### config.mk
export PLATFORM = ihp-sg13g2
export DESIGN_NAME = ram_rd_check
export DESIGN_NICKNAME = d
export VERILOG_FILES = /design/src/rtl/ram_rd_check.sv
export SDC_FILE = /design/constraint.sdc
export NUM_CORES = 1
export LEC_CHECK = 0
export ABC_CLOCK_PERIOD_IN_PS = 1600
export BUFFER_PORTS_ARGS = -buffer_cell sg13g2_buf_2
export CAP_MARGIN = 20
export CORE_MARGIN = 22
export CORE_UTILIZATION = 60
export CTS_CLUSTER_DIAMETER = 100
export DETAILED_ROUTE_END_ITERATION = 6
export PLACE_DENSITY = 0.84
export SETUP_SLACK_MARGIN = 0.2
export SYNTH_ARGS = -nofsm -noshare
export SYNTH_HDL_FRONTEND = slang
export SYNTH_SLANG_ARGS = --single-unit
### constraint.sdc
create_clock -name clk -period 1.6 [get_ports clk]
set_input_delay 0.16 -clock clk [delete_from_list [all_inputs] [get_ports clk]]
set_output_delay 0.16 -clock clk [all_outputs]
set_load 0.02 [all_outputs]
### src/rtl/ram_rd_check.sv
// Bus monitor for a 32x8 single-port RAM: shadows every write, checks each read's returned data
// after RD_LAT clocks, and keeps per-frame pass / error statistics.
module ram_rd_check #(
    parameter int unsigned RD_LAT = 1
) (
    input  logic        clk,
    input  logic        rst_n,
    input  logic        ram_wr_en,
    input  logic        ram_rd_en,
    input  logic [4:0]  ram_addr,
    input  logic [7:0]  ram_wr_data,
    input  logic [7:0]  ram_rd_data,
    output logic        err_flag,
    output logic [15:0] err_cnt,
    output logic [15:0] pass_cnt,
    output logic        frame_done,
    output logic        led
);

    localparam logic [1:0] StIdle  = 2'd0;
    localparam logic [1:0] StWrite = 2'd1;
    localparam logic [1:0] StRead  = 2'd2;
    localparam logic [1:0] StDrain = 2'd3;

    logic [1:0]  state_q, state_d;
    logic [1:0]  drain_q, drain_d;
    logic        wr_pend_q, wr_pend_d;
    logic        frame_err_q, frame_err_d;
    logic        err_flag_q, err_flag_d;
    logic        led_q;
    logic [15:0] err_cnt_q, err_cnt_d;
    logic [15:0] pass_cnt_q, pass_cnt_d;

    logic [7:0]  shadow_q [32];
    logic [31:0] valid_q;

    logic [RD_LAT-1:0]      pipe_stb_q;
    logic [RD_LAT-1:0]      pipe_vld_q;
    logic [RD_LAT-1:0][7:0] pipe_data_q;

    logic        wr_ok, rd_ok, prot_err, mismatch, err_event, new_frame, pass_inc;
    logic [1:0]  err_inc;
    logic [16:0] err_sum;

    assign prot_err = ram_wr_en & ram_rd_en;
    assign wr_ok    = ram_wr_en & ~ram_rd_en;
    assign rd_ok    = ram_rd_en & ~ram_wr_en;

    // Unwritten addresses are captured with valid=0 and never compared.
    assign mismatch  = pipe_stb_q[RD_LAT-1] & pipe_vld_q[RD_LAT-1] &
                       (pipe_data_q[RD_LAT-1] != ram_rd_data);
    assign err_event = prot_err | mismatch;
    assign err_inc   = {1'b0, prot_err} + {1'b0, mismatch};
    assign err_sum   = {1'b0, err_cnt_q} + {15'd0, err_inc};
    assign err_cnt_d = err_sum[16] ? 16'hFFFF : err_sum[15:0];

    always_comb begin
        state_d    = state_q;
        drain_d    = drain_q;
        wr_pend_d  = wr_pend_q;
        new_frame  = 1'b0;
        frame_done = 1'b0;
        unique case (state_q)
            StIdle: begin
                if (ram_wr_en) begin
                    state_d   = StWrite;
                    new_frame = 1'b1;
                end else if (ram_rd_en) begin
                    state_d   = StRead;
                    new_frame = 1'b1;
                end
            end
            StWrite: begin
                if (ram_rd_en)       state_d = StRead;
                else if (!ram_wr_en) state_d = StIdle;
            end
            StRead: begin
                if (!ram_rd_en) begin
                    state_d   = StDrain;
                    drain_d   = 2'd0;
                    wr_pend_d = 1'b0;
                end
            end
            StDrain: begin
                wr_pend_d = wr_pend_q | ram_wr_en;
                if (drain_q == 2'(RD_LAT - 1)) begin
                    frame_done = 1'b1;
                    wr_pend_d  = 1'b0;
                    if (wr_pend_q || ram_wr_en) begin
                        state_d   = StWrite;
                        new_frame = 1'b1;
                    end else if (ram_rd_en) begin
                        state_d   = StRead;
                        new_frame = 1'b1;
                    end else begin
                        state_d = StIdle;
                    end
                end else begin
                    drain_d = drain_q + 2'd1;
                end
            end
            default: state_d = StIdle;
        endcase
    end

    assign frame_err_d = new_frame ? err_event : (frame_err_q | err_event);
    // An error landing on the frame_done clock still belongs to the closing frame.
    assign pass_inc    = frame_done & ~frame_err_q & ~err_event;
    assign pass_cnt_d  = (pass_inc && pass_cnt_q != 16'hFFFF) ? pass_cnt_q + 16'd1 : pass_cnt_q;
    assign err_flag_d  = err_flag_q | err_event;

    always_ff @(posedge clk or negedge rst_n) begin
        if (!rst_n) begin
            state_q     <= StIdle;
            drain_q     <= 2'd0;
            wr_pend_q   <= 1'b0;
            frame_err_q <= 1'b0;
            err_flag_q  <= 1'b0;
            led_q       <= 1'b1;
            err_cnt_q   <= 16'd0;
            pass_cnt_q  <= 16'd0;
            valid_q     <= 32'd0;
            pipe_stb_q  <= '0;
            pipe_vld_q  <= '0;
            pipe_data_q <= '0;
        end else begin
            state_q     <= state_d;
            drain_q     <= drain_d;
            wr_pend_q   <= wr_pend_d;
            frame_err_q <= frame_err_d;
            err_flag_q  <= err_flag_d;
            led_q       <= ~err_flag_d;
            err_cnt_q   <= err_cnt_d;
            pass_cnt_q  <= pass_cnt_d;
            if (wr_ok) valid_q[ram_addr] <= 1'b1;
            pipe_stb_q[0]  <= rd_ok;
            pipe_vld_q[0]  <= valid_q[ram_addr];
            pipe_data_q[0] <= shadow_q[ram_addr];
            for (int i = 1; i < int'(RD_LAT); i++) begin
                pipe_stb_q[i]  <= pipe_stb_q[i-1];
                pipe_vld_q[i]  <= pipe_vld_q[i-1];
                pipe_data_q[i] <= pipe_data_q[i-1];
            end
        end
    end

    always_ff @(posedge clk) begin
        if (wr_ok) shadow_q[ram_addr] <= ram_wr_data;
    end

    assign err_flag = err_flag_q;
    assign err_cnt  = err_cnt_q;
    assign pass_cnt = pass_cnt_q;
    assign led      = led_q;

endmodule

Word level (Yosys, flattened, before mapping)
Memory sizes are Yosys's and may differ from the RTL's. A register that Yosys moved wholly into a read port is not among the register bits.
Cells that the tools add are included.
- register bits: 74
- memory bits (writable): 256
- input port bits: 25
- output and inout bits: 35
- memories kept: 1
- $add $sub $neg: 4
- order comparisons: 2
- eq/ne operators: 10
- mux-type cells: 30
- bitwise gates (word level): 17
- reductions and logical operators: 10
- memories (name ; words ; bits a word ; read ports ; clocked after Yosys merged registers in ; wr ports ; RTL line ; RTL):
    shadow_q ; 32 ; 8 ; 1 ; 1 ; 1 ; 34 ; logic [7:0] shadow_q [32];
- operators by type and width (kind ; number):
    OR 32 bit ; 1
    2-to-1 mux 2 bit ; 10
    adder 16 x 2 -> 17 bit ; 1
    adder 16 x 1 -> 16 bit (second input constant) ; 1
    2-to-1 mux 16 bit ; 1
    inequality test 16 bit (second input constant) ; 1
    2-to-1 mux 1 bit ; 13
    inequality test 8 bit ; 1
    case mux 2 bit (4 select lines) ; 1
    bitwise AND 1 bit ; 7
    less-than comparator 5 x 6 -> 1 bit (second input constant) ; 1
    inequality test 2 bit (second input constant) ; 3
    inequality test 3 bit (second input constant) ; 2
    binary-select mux 1 bit (select 5 bit) ; 1
    demux 1 bit (select 5 bit) ; 1
    >= comparator 5 x 1 -> 1 bit (second input constant) ; 1
    inverter 1 bit ; 5
    == test 2 bit (second input constant) ; 2
    logical NOT 2 bit ; 2
    OR 1 bit ; 4
    case mux 1 bit (2 select lines) ; 2
    case mux 2 bit (2 select lines) ; 1
    AND reduction 4 bit ; 1
    AND reduction 3 bit ; 1
    8 further kinds ; 9

Depth between registers and ports, before layout
Gate-level depths: netlist of the first run.
- word-level depth: 6
- gate-level depth with buffers: 10
- mapped depth without buffers: 6

Worst setup path after synthesis of the first run
Ideal clock, no wire load.
- path type: input to register
- from: input port ram_rd_en
- to: register err_cnt_q[14] (netlist: err_cnt[14])
- setup time: 122 ps
- arrival time: 1235 ps
- required time: 1478 ps
- setup slack: 243 ps
- cell stages on the path: 9
- path buffers: 3
- cell sequence: buf_4 and2_1 buf_4 xnor2_1 nor4_2 a21o_1 buf_2 and4_1 mux2_1
- longest elaborated chain between the ends: 4
- RTL lines (what ; RTL line ; RTL):
    from (decl) ; 9 ; input logic ram_rd_en,
    bitwise AND 1 bit ; 45 ; assign prot_err = ram_wr_en & ram_rd_en;
    adder 1 x 1 -> 2 bit ; 53 ; assign err_inc = {1'b0, prot_err} + {1'b0, mismatch};
    adder 16 x 2 -> 17 bit ; 54 ; assign err_sum = {1'b0, err_cnt_q} + {15'd0, err_inc};
    2-to-1 mux 16 bit ; 55 ; assign err_cnt_d = err_sum[16] ? 16'hFFFF : err_sum[15:0];
    to (signal assigned) ; 133 ; err_cnt_q <= err_cnt_d;
    to (decl) ; 31 ; logic [15:0] err_cnt_q, err_cnt_d;
No other way between the ends.
A chain may end at the register's enable or synchronous reset.

Worst setup path in the final report of the first run
- from: register pipe_data_q[1] (netlist name) (read register of shadow_q)
- to: register pass_cnt_q[7] (netlist: pass_cnt[7])
- longest elaborated chain between the ends: 6
- RTL lines (what ; RTL line ; RTL):
    from (decl) ; 39 ; logic [RD_LAT-1:0][7:0] pipe_data_q;
    inequality test 8 bit ; 51 ; (pipe_data_q[RD_LAT-1] != ram_rd_data);
    bitwise AND 1 bit ; 50 ; assign mismatch = pipe_stb_q[RD_LAT-1] & pipe_vld_q[RD_LAT-1] &
    OR 1 bit ; 52 ; assign err_event = prot_err | mismatch;
    inverter 1 bit ; 108 ; assign pass_inc = frame_done & ~frame_err_q & ~err_event;
    bitwise AND 1 bit ; 108 ;
    logical AND 1 bit ; 109 ; assign pass_cnt_d = (pass_inc && pass_cnt_q != 16'hFFFF) ? pass_cnt_q + 16'd1 : pass_cnt_q;
    to (signal assigned) ; 134 ; pass_cnt_q <= pass_cnt_d;
    to (decl) ; 32 ; logic [15:0] pass_cnt_q, pass_cnt_d;
No other way between the ends.

==> summary.md, run 1 <==
| Metric | Value |
|---|---|
| Actual slew at the worst max-slew pin | 426 ps |
| Nature of the critical path startpoint | flip-flop |
| Proportion of synthesized chip area in sequential cells | 59.1% |
| XOR/XNOR Fraction of Synth Area | under 10% |
| Leading post-synthesis cells by cell area | dfrbpq_1 (59%), mux2_1 (17%), mux4_1 (9.8%) |
| Maximum ir drop on the vdd rail | 9.51 mV |
| Post-synthesis compound-gate area fraction | 2.67% |
| Pin count of the biggest net entering global routing | 9 |
| Setup repair after global routing missed its margin | true |
| Shortest period the worst path allows | approximately 1300 ps |
| Wire length of the first global-routing pass | a little under 80000 um |
| Buffer depth of the longest clock path | 3 |
| WL Metal3 | 21600 um |
| Result of the run | complete, no violations |
| Pins over their slew limit | 0 |
| Area of the die | 67600 um^2 |
| CP top delay family | simple AND/OR/NAND/NOR gates |
| Antenna diodes | 0 |
| Core Rows | 56 |
| # Max-Cap Violations | 0 |
| Via count normalized by instance count | ~6.4 |
| Post-Route Setup TNS | 0 ps |
| Clock edge transition at the registers on the reported setup and hold paths | 30 ps |
| Wl on Metal2 | 27700 um |
| Vias in the first global route | 10.2k |
| Type of the tightest min-delay check | in -> reg |
| Number of cells produced by synthesis | 1096 |
| Total power divided by cell area | slightly below 700 nW/um^2 |
| Number of tap cells inserted | 0 |
| Setup CP Type | reg -> reg |
| Core ar. | 45600 um^2 |
| Area fraction of the dominant cell type after synthesis | 59.1% |
| Critical Path End Type | flip-flop |
| Total clock sinks | 338 |
| Port Buffers | a little under 60 |
| Standard cell area after detailed placement | 31000 um^2 |
| Leakage power total | 1030 nW |
| H-tree level count | 3 |
| Library cells used by synthesis | 32 |
| Post-Layout Cell Count | 1520 |
| Main combinational cell family by area after synthesis | multiplexers |
| Via count of the routed design | 9790 |
| Final HPWL from detailed placement | 37500 um |
| Top cell type by total area after synthesis | dfrbpq_1 |
| Multiplexer area fraction after synthesis | 26.6% |
| Most common cell on crit path | buf_2 |
| Most common cell in the netlist | dfrbpq_1 |
| Antenna violations before repair | 0 |
| Data arrival, critical path | 1520 ps |
| Number of max-fanout violations in the final report | 0 |
| Wirelength per Cell | 33.7 um |
| Critical Path Fanout Max | 4 |
| Root Buffer | buf_8 |
| Ratio of cells with drive above 1 in the final layout | approximately an eighth |
| Ordered cell list for the critical path | xor2_1 -> nor4_2 -> buf_2 -> a21oi_2 -> buf_8 -> nor3_2 -> buf_2 -> nand4_1 -> xnor2_1 |
| TritonCTS buffer count | 52 |
| All-layer global routing usage | 9.83% |
| Area overhead of the layout relative to synthesis | 19.9% |
| Post-route standard cell area excluding fillers | roughly 34000 um^2 |
| Count of routing violations after the opening detailed-route iteration | 571 |
| Detail Route Antenna Nets | 0 |
| Overall routed net length | roughly 50000 um |
| Stage delay of the slowest cell on the critical path | 170 ps |
| Highest achievable clock rate | 0.757 GHz |
| Placer congestion estimate | about 0.5 |
| Net count, final | between 1.5k and 2k |
| Buffers plus inverters on the worst setup path | 3 |
| Initial core utilization | roughly 61% |
| Floorplan die height | 260 um |
| Most frequent cells after synthesis | dfrbpq_1 (338), mux2_1 (260), buf_1 (77), mux4_1 (72), a22oi_1 (38) |
| Io pins | 60 |
| Max Clock Skew | 7.70 ps |
| Commonest register cell after synthesis | dfrbpq_1 |
| Leftover overflow at the end of global routing | 0 |
| TritonRoute pass-1 iters | 4 |
| Netlist area before placement | 28000 um^2 |
| Worst-Skew Late Latency | approximately 320 ps |
| Share of the cycle needed by the critical path after routing | 82.6% |
| Warnings from Yosys | 1 |
| Clock tree from TritonCTS | done |
| Area fraction in and, or, nand and nor cells after synthesis | 6.71% |
| Number of placed instances, taps included | 1453 |
| Count of endpoints failing setup in the final report | 0 |
| Hold Violations, Final | 0 |
| Slew headroom | between 80 and 90% |
| Slowest cell on crit path | dfrbpq_1 |
| Post-Syn Area per Cell | about 26 um^2 |
| DRC viols | 0 |
| Worst Path Required | 1800 ps |
| Chip Width | 260 um |
| Routed wl Metal4 | 2000 um |
| Number of synthesized register bits | ~340 |
==> power breakdown <==
| group | switching (mW) | internal, mW |
|---|---|---|
| registers | 0.536 | 13.1 |
| clock network | 2.47 | 4.84 |
| logic | 1.04 | 1.19 |
==> cells by family after synthesis <==
kind of cell,Yosys count
AOI/OAI and AO/OA,72
DFF,338
buffers and inverters,123
other,1
muxes,332
xor gates and xnor gates,27
and+or+nand+nor,203
==> timing repair <==
| action | 4_1_cts | 5_1_grt |
|---|---|---|
| pin swaps | 4 | 3 |
| endpoints found under the setup margin | 30 | 21 |
| cloned | 0 | 0 |
| endpoints found under the hold margin | 1 | 0 |
| gates resized for setup | 1 | 5 |
| hold buffers | 1 | 0 |
| setup buffers | 7 | 1 |
==> sequential cells by signal, indices dropped and copies added (netlist names) <==
signal and cells:
shadow_q 256, pipe_stb_q 1, pipe_data_q 8, valid_q 32, frame_err_q 1, pass_cnt 16, state_q 2, wr_pend_q 1
err_cnt 16, led 1, drain_q 2, err_flag 1, pipe_vld_q 1
==> stage by stage <==
step / utilization (%) / worst slack, ps / power [mW] / hold WS, ps
floorplan: - / 243 / 15.1 / 257
global placement: 68.0 / 53.6 / 15.7 / 273
detailed placement: 68.0 / 10.6 / 15.9 / 285
CTS: 73.6 / 205 / 23.2 / 10.8
global route: 73.6 / 165 / 23.7 / 15.9
finish: 73.6 / 278 / 23.2 / 31.1
==> routing by layer <==
layer	part of all wire (%)	global-route usage, %	up-vias
Metal5	0	0	-
Metal2	54	25.4	4633
Metal1	-	-	4888
Metal3	42	14.7	269
Metal4	3.9	0.408	0
==> path summary, 6_finish.rpt <==
kind                                               start                       to  slack, ps  depth (start not counted)
min in group asynchronous                          rst_n            led$_DFF_PN1_        100                          1
worst max register to register  pipe_data_q[1]$_DFF_PN0_  pass_cnt[7]$_DFFE_PN0P_        280                          9
worst max-delay path            pipe_data_q[1]$_DFF_PN0_  pass_cnt[7]$_DFFE_PN0P_        280                          9
worst min register to register   pass_cnt[3]$_DFFE_PN0P_  pass_cnt[3]$_DFFE_PN0P_        290                          1
max in group asynchronous                          rst_n  valid_q[17]$_DFFE_PN0P_        980                          3
worst min-delay path                           ram_rd_en   state_q[0]$_DFFE_PN0P_         30                          2
==> cells in the final DEF (no fill, tap or decap), types with 8 or more instances in the layout <==
| cell type | Yosys | final |
|---|---|---|
| o21ai_1 | 15 | 15 |
| buf_2 | 28 | 101 |
| mux4_1 | 72 | 72 |
| buf_8 | 0 | 25 |
| mux2_1 | 260 | 260 |
| and2_1 | 14 | 14 |
| a22oi_1 | 38 | 38 |
| nor2_1 | 33 | 32 |
| tiehi | 1 | 256 |
| nand2b_1 | 16 | 16 |
| dfrbpq_1 | 338 | 338 |
| a21oi_1 | 12 | 12 |
| nor2b_1 | 8 | 8 |
| nand2_1 | 37 | 36 |
| or2_1 | 31 | 31 |
| nand4_1 | 18 | 18 |
| buf_1 | 77 | 97 |
| buf_16 | 0 | 51 |
| nand3_1 | 18 | 18 |
| xnor2_1 | 15 | 15 |
| inv_1 | 13 | 13 |
| xor2_1 | 12 | 12 |
==> cell type report <==
cell class                 instances  area (um^2)
clock buffer                      58         2430
fill                            1703        12000
inverter                          13         70.8
multi-input combinational        634        10500
sequential                       338        16600
tie                              256         1860
timing repair buffer             221         2160
Note: power is estimated with default switching activity, not from simulation.
==> run 2: changes to the inputs <==
ABC_CLOCK_PERIOD_IN_PS = 1330   (was 1600)
clock period = 1.33 ns   (was 1.6 ns; I/O delays follow)
==> run 2 against run 1 <==
- the run now ends with negative setup slack unresolved
- power rose by 21%
- hold slack improved by 42 ps
- count of clock-buffer cells in the layout did not move
- sequential share of layout area fell by 1.4 points
- highest routed layer unchanged
- via count rose by 0.84%
- maximum frequency fell by 5.0%
- wire length rose by 0.82%
- first-iteration DRC count rose by 11%
- worst setup slack got worse by 340 ps
- non-clock buffer count rose by 58
- global-route usage rose by 0.076 points
- clock power rose by 20%
==> summary.md, run 2 (same netlist as run 1, synthesis figures left out) <==
| Metric | Value |
|---|---|
| Cell depth of the worst hold path | 3 (was 2) |
| Wirelength per Cell | 32.7 um (was 33.7 um) |
| Floorplan die height | 260 um (unchanged) |
| Final standard cell utilization of the core | 75.9% (was 73.6%) |
| Critical Path Fanout Max | 3 (was 4) |
| Clock edge transition at the registers on the reported setup and hold paths | 30 ps (about the same) |
| DRC viols | 0 (unchanged) |
| Part of the total power dissipated in sequential elements | 58.3% (was 58.9%) |
| Nature of the critical path startpoint | flip-flop (unchanged) |
| Overall routed net length | 51700 um (was 51200 um) |
| Worst-Skew Late Latency | 320 ps (about the same) |
| Via count of the routed design | 9872 (was 9790) |
| Result of the run | finished with violations (was complete, no violations) |
| Buffer depth of the longest clock path | 3 (unchanged) |
| TritonRoute pass-1 iters | 5 (was 4) |
| Area of the die | 67600 um^2 (unchanged) |
| Ratio of cells with drive above 1 in the final layout | 15.8% (was 12.7%) |
| Clock share of power | 31.2% (was 31.5%) |
| Total power divided by cell area | 812 nW/um^2 (was 690 nW/um^2) |
| Count of routing violations after the opening detailed-route iteration | 631 (was 571) |
| Data arrival, critical path | 1590 ps (was 1520 ps) |
| Critical Path End Type | flip-flop (unchanged) |
| Number of max-fanout violations in the final report | 0 (unchanged) |
| Worst Path Required | 1530 ps (was 1800 ps) |
| Post-route standard cell area excluding fillers | 34600 um^2 (was 33600 um^2) |
| # Max-Cap Violations | 0 (unchanged) |
| Final HPWL from detailed placement | 38400 um (was 37500 um) |
| Type of the tightest min-delay check | in -> reg (unchanged) |
| Largest regs | shadow_q x256, valid_q x32 (unchanged) |
| Standard cell area after detailed placement | 32000 um^2 (was 31000 um^2) |
| Most common cell after layout, fill and taps aside | dfrbpq_1 (unchanged) |
| Highest achievable clock rate | 0.719 GHz (was 0.757 GHz) |
| Core Rows | 56 (unchanged) |
| Net switching power | 4.93 mW (was 4.05 mW) |
| Actual slew at the worst max-slew pin | 263 ps (was 426 ps) |
| Max Clock Skew | 5.81 ps (was 7.70 ps) |
| Setup repair after global routing missed its margin | true (unchanged) |
| Internal power of the cells | 23.2 mW (was 19.1 mW) |
| Most common cell on crit path | nor4_2 (was buf_2) |
| Slowest cell on crit path | mux2_1 (was dfrbpq_1) |
| Hold Violations, Final | 0 (unchanged) |
| Port Buffers | 59 (unchanged) |
| Total clock sinks | 338 (unchanged) |
| Commonest non-fill, non-tap cells in the layout | dfrbpq_1 (330), mux2_1 (260), tiehi (256), buf_1 (123), buf_2 (95) (was dfrbpq_1 (338), mux2_1 (260), tiehi (256), buf_2 (101), buf_1 (97)) |
| Root Buffer | buf_8 (unchanged) |
| Detail Route Antenna Nets | 0 (unchanged) |
| Share of the cycle needed by the critical path after routing | 105% (was 82.6%) |
| Maximum ir drop on the vdd rail | 16.5 mV (was 9.51 mV) |
| Shortest period the worst path allows | 1390 ps (was 1320 ps) |
| Via count normalized by instance count | 6.26 (was 6.44) |
| Antenna violations before repair | 0 (unchanged) |
| Stage delay of the slowest cell on the critical path | 210 ps (was 170 ps) |
| Max FFs per register | 256 (unchanged) |
| All-layer global routing usage | 9.91% (was 9.83%) |
| Pin count of the biggest net entering global routing | 9 (unchanged) |
| Register-to-Register Path Depth | 8 (was 9) |
| Setup CP Type | reg -> reg (unchanged) |
| Post-CTS Hold Fix Bufs | 0 (was 1) |
| Violated checks | negative setup slack |
| Slew headroom | 89.5% (was 83.0%) |
| Number of tap cells inserted | 0 (unchanged) |
| Core ar. | 45600 um^2 (unchanged) |
| Leakage power total | 987 nW (was 1030 nW) |
| Clock tree from TritonCTS | done (unchanged) |
| Placer congestion estimate | 0.515 (was 0.513) |
| Pins over their slew limit | 0 (unchanged) |
| Count of endpoints failing setup in the final report | 19 (was 0) |
| Final-layout worst hold slack | 72.6 ps (was 31.1 ps) |
| Combinational Power Share | 10.4% (was 9.6%) |
| Wire length of the first global-routing pass | 78300 um (was 77600 um) |
| Antenna diodes | 0 (unchanged) |
| TritonCTS buffer count | 52 (unchanged) |
| Area overhead of the layout relative to synthesis | 23.6% (was 19.9%) |
| Chip Width | 260 um (unchanged) |
| Register with the most flip-flops | shadow_q (unchanged) |
| H-tree level count | 3 (unchanged) |
| Net count, final | 1599 (was 1541) |
| Vias in the first global route | 10.4k (was 10.2k) |
| Worst Setup Slack, final | -61.0 ps (was 278 ps) |
| Initial core utilization | 61.4% (unchanged) |
| Io pins | 60 (unchanged) |
| Leftover overflow at the end of global routing | 0 (unchanged) |
| Ordered cell list for the critical path | xor2_1 -> nor4_2 -> buf_2 -> a21oi_2 -> buf_1 -> or2_1 -> nor4_2 -> mux2_1 (was xor2_1 -> nor4_2 -> buf_2 -> a21oi_2 -> buf_8 -> nor3_2 -> buf_2 -> nand4_1 -> xnor2_1) |
| Fraction of power spent switching nets | 17.5% (about the same) |
-- run 2: final timing paths --
check | to | startpoint | slack, ps
worst min-delay path | state_q[0]$_DFFE_PN0P_ | ram_rd_en | 70
min in group asynchronous | err_cnt[0]$_DFF_PN0_ | rst_n | 230
worst max register to register | pass_cnt[14]$_DFFE_PN0P_ | pipe_data_q[7]$_DFF_PN0_ | -60
worst min register to register | pass_cnt[3]$_DFFE_PN0P_ | pass_cnt[3]$_DFFE_PN0P_ | 280
worst max-delay path | pass_cnt[14]$_DFFE_PN0P_ | pipe_data_q[7]$_DFF_PN0_ | -60
max in group asynchronous | drain_q[1]$_DFFE_PN0P_ | rst_n | 760
-- run 2: layout make-up --
| class | instances | area (um^2) |
|---|---|---|
| fillers | 1644 | 11000 |
| repair buffers | 279 | 3100 |
| multi-input cells | 634 | 10600 |
| flip-flops and latches | 338 | 16600 |
| inverters | 13 | 76.2 |
| tie cells | 256 | 1860 |
| clock buffers | 58 | 2430 |
-- run 2: routing by layer --
metal | GRT usage [%] | routed length, um | vias up
Metal4 | 0.491 | 2200 | 0
Metal5 | 0 | 0 | -
Metal2 | 26.0 | 28500 | 4587
Metal1 | - | - | 5010
Metal3 | 14.5 | 21000 | 275
-- run 2: critical path, delay by kind of cell (launching register included) --
kind | cells | cell delay, ps
simple gates | 3 | 440
mux | 1 | 210
compound gates | 1 | 110
flops | 1 | 170
buf+inv | 2 | 230
xor+xnor | 1 | 110
-- run 2: power by group through the flow --
stage / Combinational, mW / Clock (mW) / Sequential, mW
after global placement: 2.64 / 0 / 16.4
after CTS: 2.80 / 8.81 / 16.4
after floorplan: 1.92 / 0 / 16.4
after global routing: 3.16 / 9.15 / 16.5
after detailed placement: 2.73 / 0 / 16.5
final: 2.93 / 8.78 / 16.4
-- run 2: stage by stage --
step / setup WS, ps / power (mW) / TNS (ps) / instances
after CTS: -75.6 / 28.0 / -787 / 1568
final: -61.0 / 28.1 / -466 / 1578
after global placement: -102 / 19.1 / -1890 / 1502
after floorplan: 51.8 / 18.3 / 0 / 1351
after global routing: -160 / 28.8 / -3610 / 1578
after detailed placement: -127 / 19.2 / -3290 / 1503
-- run 2: timing repair --
action / CTS / global route
setup buffers: 7 / 10
resized for setup: 14 / 11
cloned: 0 / 0
hold endpoints to repair: 0 / 0
endpoints found under the setup margin: 36 / 45
pin swaps: 8 / 3
==> run 3: changes to the inputs <==
PLACE_DENSITY = 0.81   (was 0.84)
==> run 3 against run 2 <==
- the flow now finishes without violations
- design area increased by 0.24%
- via count is essentially flat
- sequential power hardly changed
- critical endpoint unchanged
- highest routed layer is now Metal5
- wire length decreased by 0.74%
- register-to-register slack better by 80 ps
- worst setup slack improved by 85 ps
- clock skew rose by 4.4 ps
- clock power barely moved
- largest cell class unchanged
==> summary.md, run 3 (same netlist as run 1, synthesis figures left out) <==
| Metric | Value |
|---|---|
| Buffer depth of the longest clock path | 3 (unchanged) |
| DRC viols | 0 (unchanged) |
| Max FFs per register | 256 (unchanged) |
| Nature of the critical path startpoint | flip-flop (unchanged) |
| Net switching power | 4.88 mW (was 4.93 mW) |
| Wire length of the first global-routing pass | 77300 um (was 78300 um) |
| Final HPWL from detailed placement | 38100 um (was 38400 um) |
| Ordered cell list for the critical path | xor2_1 -> nor4_2 -> buf_2 -> a21oi_2 -> buf_8 -> or2_1 -> nor4_2 -> mux2_1 (was xor2_1 -> nor4_2 -> buf_2 -> a21oi_2 -> buf_1 -> or2_1 -> nor4_2 -> mux2_1) |
| Setup CP Type | reg -> reg (unchanged) |
| Net count, final | 1604 (was 1599) |
| Data arrival, critical path | 1500 ps (was 1590 ps) |
| Slowest cell on crit path | mux2_1 (unchanged) |
| Ratio of cells with drive above 1 in the final layout | 17.3% (was 15.8%) |
| TritonRoute pass-1 iters | 5 (unchanged) |
| Critical Path Start | pipe_data_q[5]$_DFF_PN0_ (was pipe_data_q[7]$_DFF_PN0_) |
| Startpoint of the worst register-to-register path | pipe_data_q[5]$_DFF_PN0_ (was pipe_data_q[7]$_DFF_PN0_) |
| H-tree level count | 3 (unchanged) |
| Total power divided by cell area | 809 nW/um^2 (was 812 nW/um^2) |
| Core Rows | 56 (unchanged) |
| Port Buffers | 59 (unchanged) |
| Core ar. | 45600 um^2 (unchanged) |
| Critical Path Fanout Max | 4 (was 3) |
| Vias in the first global route | 10.5k (was 10.4k) |
| Placer congestion estimate | 0.515 (about the same) |
| CP top delay family | simple AND/OR/NAND/NOR gates (unchanged) |
| Pins over their slew limit | 0 (unchanged) |
| Antenna violations before repair | 0 (unchanged) |
| Combinational Power Share | 10.4% (about the same) |
| Antenna diodes | 0 (unchanged) |
| Slew headroom | 88.4% (was 89.5%) |
| Maximum ir drop on the vdd rail | 14.7 mV (was 16.5 mV) |
| Area occupied by multi-input gates | 10600 um^2 (about the same) |
| Wirelength per Cell | 32.4 um (was 32.7 um) |
| Footprint of the flip-flops and latches | 16600 um^2 (about the same) |
| Root Buffer | buf_8 (unchanged) |
| Commonest non-fill, non-tap cells in the layout | dfrbpq_1 (326), mux2_1 (260), tiehi (256), buf_2 (115), buf_1 (111) (was dfrbpq_1 (330), mux2_1 (260), tiehi (256), buf_1 (123), buf_2 (95)) |
| Chip Width | 260 um (unchanged) |
| Post-CTS Hold Fix Bufs | 0 (unchanged) |
| Detail Route Antenna Nets | 0 (unchanged) |
| Clock share of power | 31.2% (about the same) |
| Leftover overflow at the end of global routing | 0 (unchanged) |
| Register with the most flip-flops | shadow_q (unchanged) |
| Stage delay of the slowest cell on the critical path | 190 ps (was 210 ps) |
| Number of max-fanout violations in the final report | 0 (unchanged) |
| Area of the die | 67600 um^2 (unchanged) |
| Count of endpoints failing setup in the final report | 0 (was 19) |
| Hold Violations, Final | 0 (unchanged) |
| Via count of the routed design | 9864 (was 9872) |
| Type of the tightest min-delay check | in -> reg (unchanged) |
| Shortest period the worst path allows | 1310 ps (was 1390 ps) |
| Most common cell on crit path | nor4_2 (unchanged) |
| R2R Setup Slk | 20 ps (was -60 ps) |
| Pin count of the biggest net entering global routing | 9 (unchanged) |
| Final standard cell utilization of the core | 76.0% (was 75.9%) |
| Worst-Skew Late Latency | 320 ps (about the same) |
| Worst slack after detailed placement | -61.7 ps (was -127 ps) |
| Clock tree from TritonCTS | done (unchanged) |
| Number of tap cells inserted | 0 (unchanged) |
| Result of the run | complete, no violations (was finished with violations) |
| Total clock sinks | 338 (unchanged) |
| Count of routing violations after the opening detailed-route iteration | 505 (was 631) |
| Worst Path Required | 1530 ps (about the same) |
| Overall routed net length | 51300 um (was 51700 um) |
| Fraction of power spent switching nets | 17.4% (was 17.5%) |
| Worst Setup Slack, final | 23.6 ps (was -61.0 ps) |
| Number of placed instances, taps included | 1509 (was 1503) |
| Number of fillers in the final layout | 1641 (was 1644) |
| Post-Layout Cell Count | 1583 (was 1578) |
| Actual slew at the worst max-slew pin | 290 ps (was 263 ps) |
| Area overhead of the layout relative to synthesis | 23.9% (was 23.6%) |
| All-layer global routing usage | 9.81% (was 9.91%) |
| Most common cell after layout, fill and taps aside | dfrbpq_1 (unchanged) |
| Buffers plus inverters on the worst setup path | 2 (unchanged) |
| Setup repair after global routing missed its margin | true (unchanged) |
| Max Clock Skew | 10.2 ps (was 5.81 ps) |
| Leakage power total | 984 nW (was 987 nW) |
| Io pins | 60 (unchanged) |
| Internal power of the cells | 23.2 mW (about the same) |
| Share of the cycle needed by the critical path after routing | 98.2% (was 105%) |
| Hold Path Origin | ram_wr_data[0] (was ram_rd_en) |
| Critical Path End Type | flip-flop (unchanged) |
| Clock edge transition at the registers on the reported setup and hold paths | 30 ps (about the same) |
| # Max-Cap Violations | 0 (unchanged) |
| Initial core utilization | 61.4% (unchanged) |
| Highest achievable clock rate | 0.765 GHz (was 0.719 GHz) |
| Floorplan die height | 260 um (unchanged) |
| Largest regs | shadow_q x256, valid_q x32 (unchanged) |
| TritonCTS buffer count | 52 (unchanged) |
| Part of the total power dissipated in sequential elements | 58.4% (was 58.3%) |
| Via count normalized by instance count | 6.23 (was 6.26) |
run 3: cell types whose count changed in the layout (fill, tap and decap cells not counted), moves of 2 or more:
cell and delta:
buf_16 +2, buf_2 +20, dfrbpq_1 -4, buf_1 -12
buf_8 -5, dfrbpq_2 +4
run 3: final timing paths:
check / endpoint / depth (start not counted)
min in group asynchronous: valid_q[31]$_DFFE_PN0P_ / 1
setup reg to reg: pass_cnt[14]$_DFFE_PN0P_ / 8
hold reg to reg: pass_cnt[9]$_DFFE_PN0P_ / 1
max in group asynchronous: pipe_data_q[4]$_DFF_PN0_ / 3
hold / removal: shadow_q[19][0]$_DFFE_PP_ / 2
setup / recovery: pass_cnt[14]$_DFFE_PN0P_ / 8
run 3: power groups by stage:
stage / registers [mW] / clock network (mW) / logic, mW
after detailed placement: 16.5 / 0 / 2.77
after global placement: 16.4 / 0 / 2.69
after global routing: 16.5 / 9.14 / 3.15
after floorplan: 16.4 / 0 / 1.92
after CTS: 16.4 / 8.80 / 2.82
final: 16.4 / 8.75 / 2.92
run 3: final cells by class:
cell class | instances | share of cell area, %
inverters | 13 | 0.209
multi-input cells | 634 | 30.5
clock buffers | 58 | 7.02
tie cells | 256 | 5.36
repair buffers | 284 | 9.14
flip-flops and latches | 338 | 47.8
run 3: timing repair:
item / CTS / global route
setup buffers: 7 / 9
pin swaps: 13 / 8
resized for setup: 14 / 16
setup endpoints to repair: 35 / 36
run 3: stage by stage:
step / setup TNS [ps] / cell area, um^2 / total power, mW / hold WS, ps
2_1_floorplan: 0 / 30100 / 18.3 / 230
3_3_place_gp: -80.7 / 32000 / 19.1 / 273
3_5_place_dp: -454 / 32000 / 19.2 / 274
4_1_cts: 0 / 34600 / 28.0 / 45.4
5_1_grt: -310 / 34700 / 28.8 / 55.0
6_report: 0 / 34700 / 28.1 / 78.9
run 3: per-layer routing:
layer	share of wire [%]	routed length, um	up-vias	track usage, %
Metal1	-	-	5012	-
Metal2	56	28500	4635	25.7
Metal5	0.0059	3	-	0
Metal4	2.7	1390	2	0.166
Metal3	42	21400	215	14.6
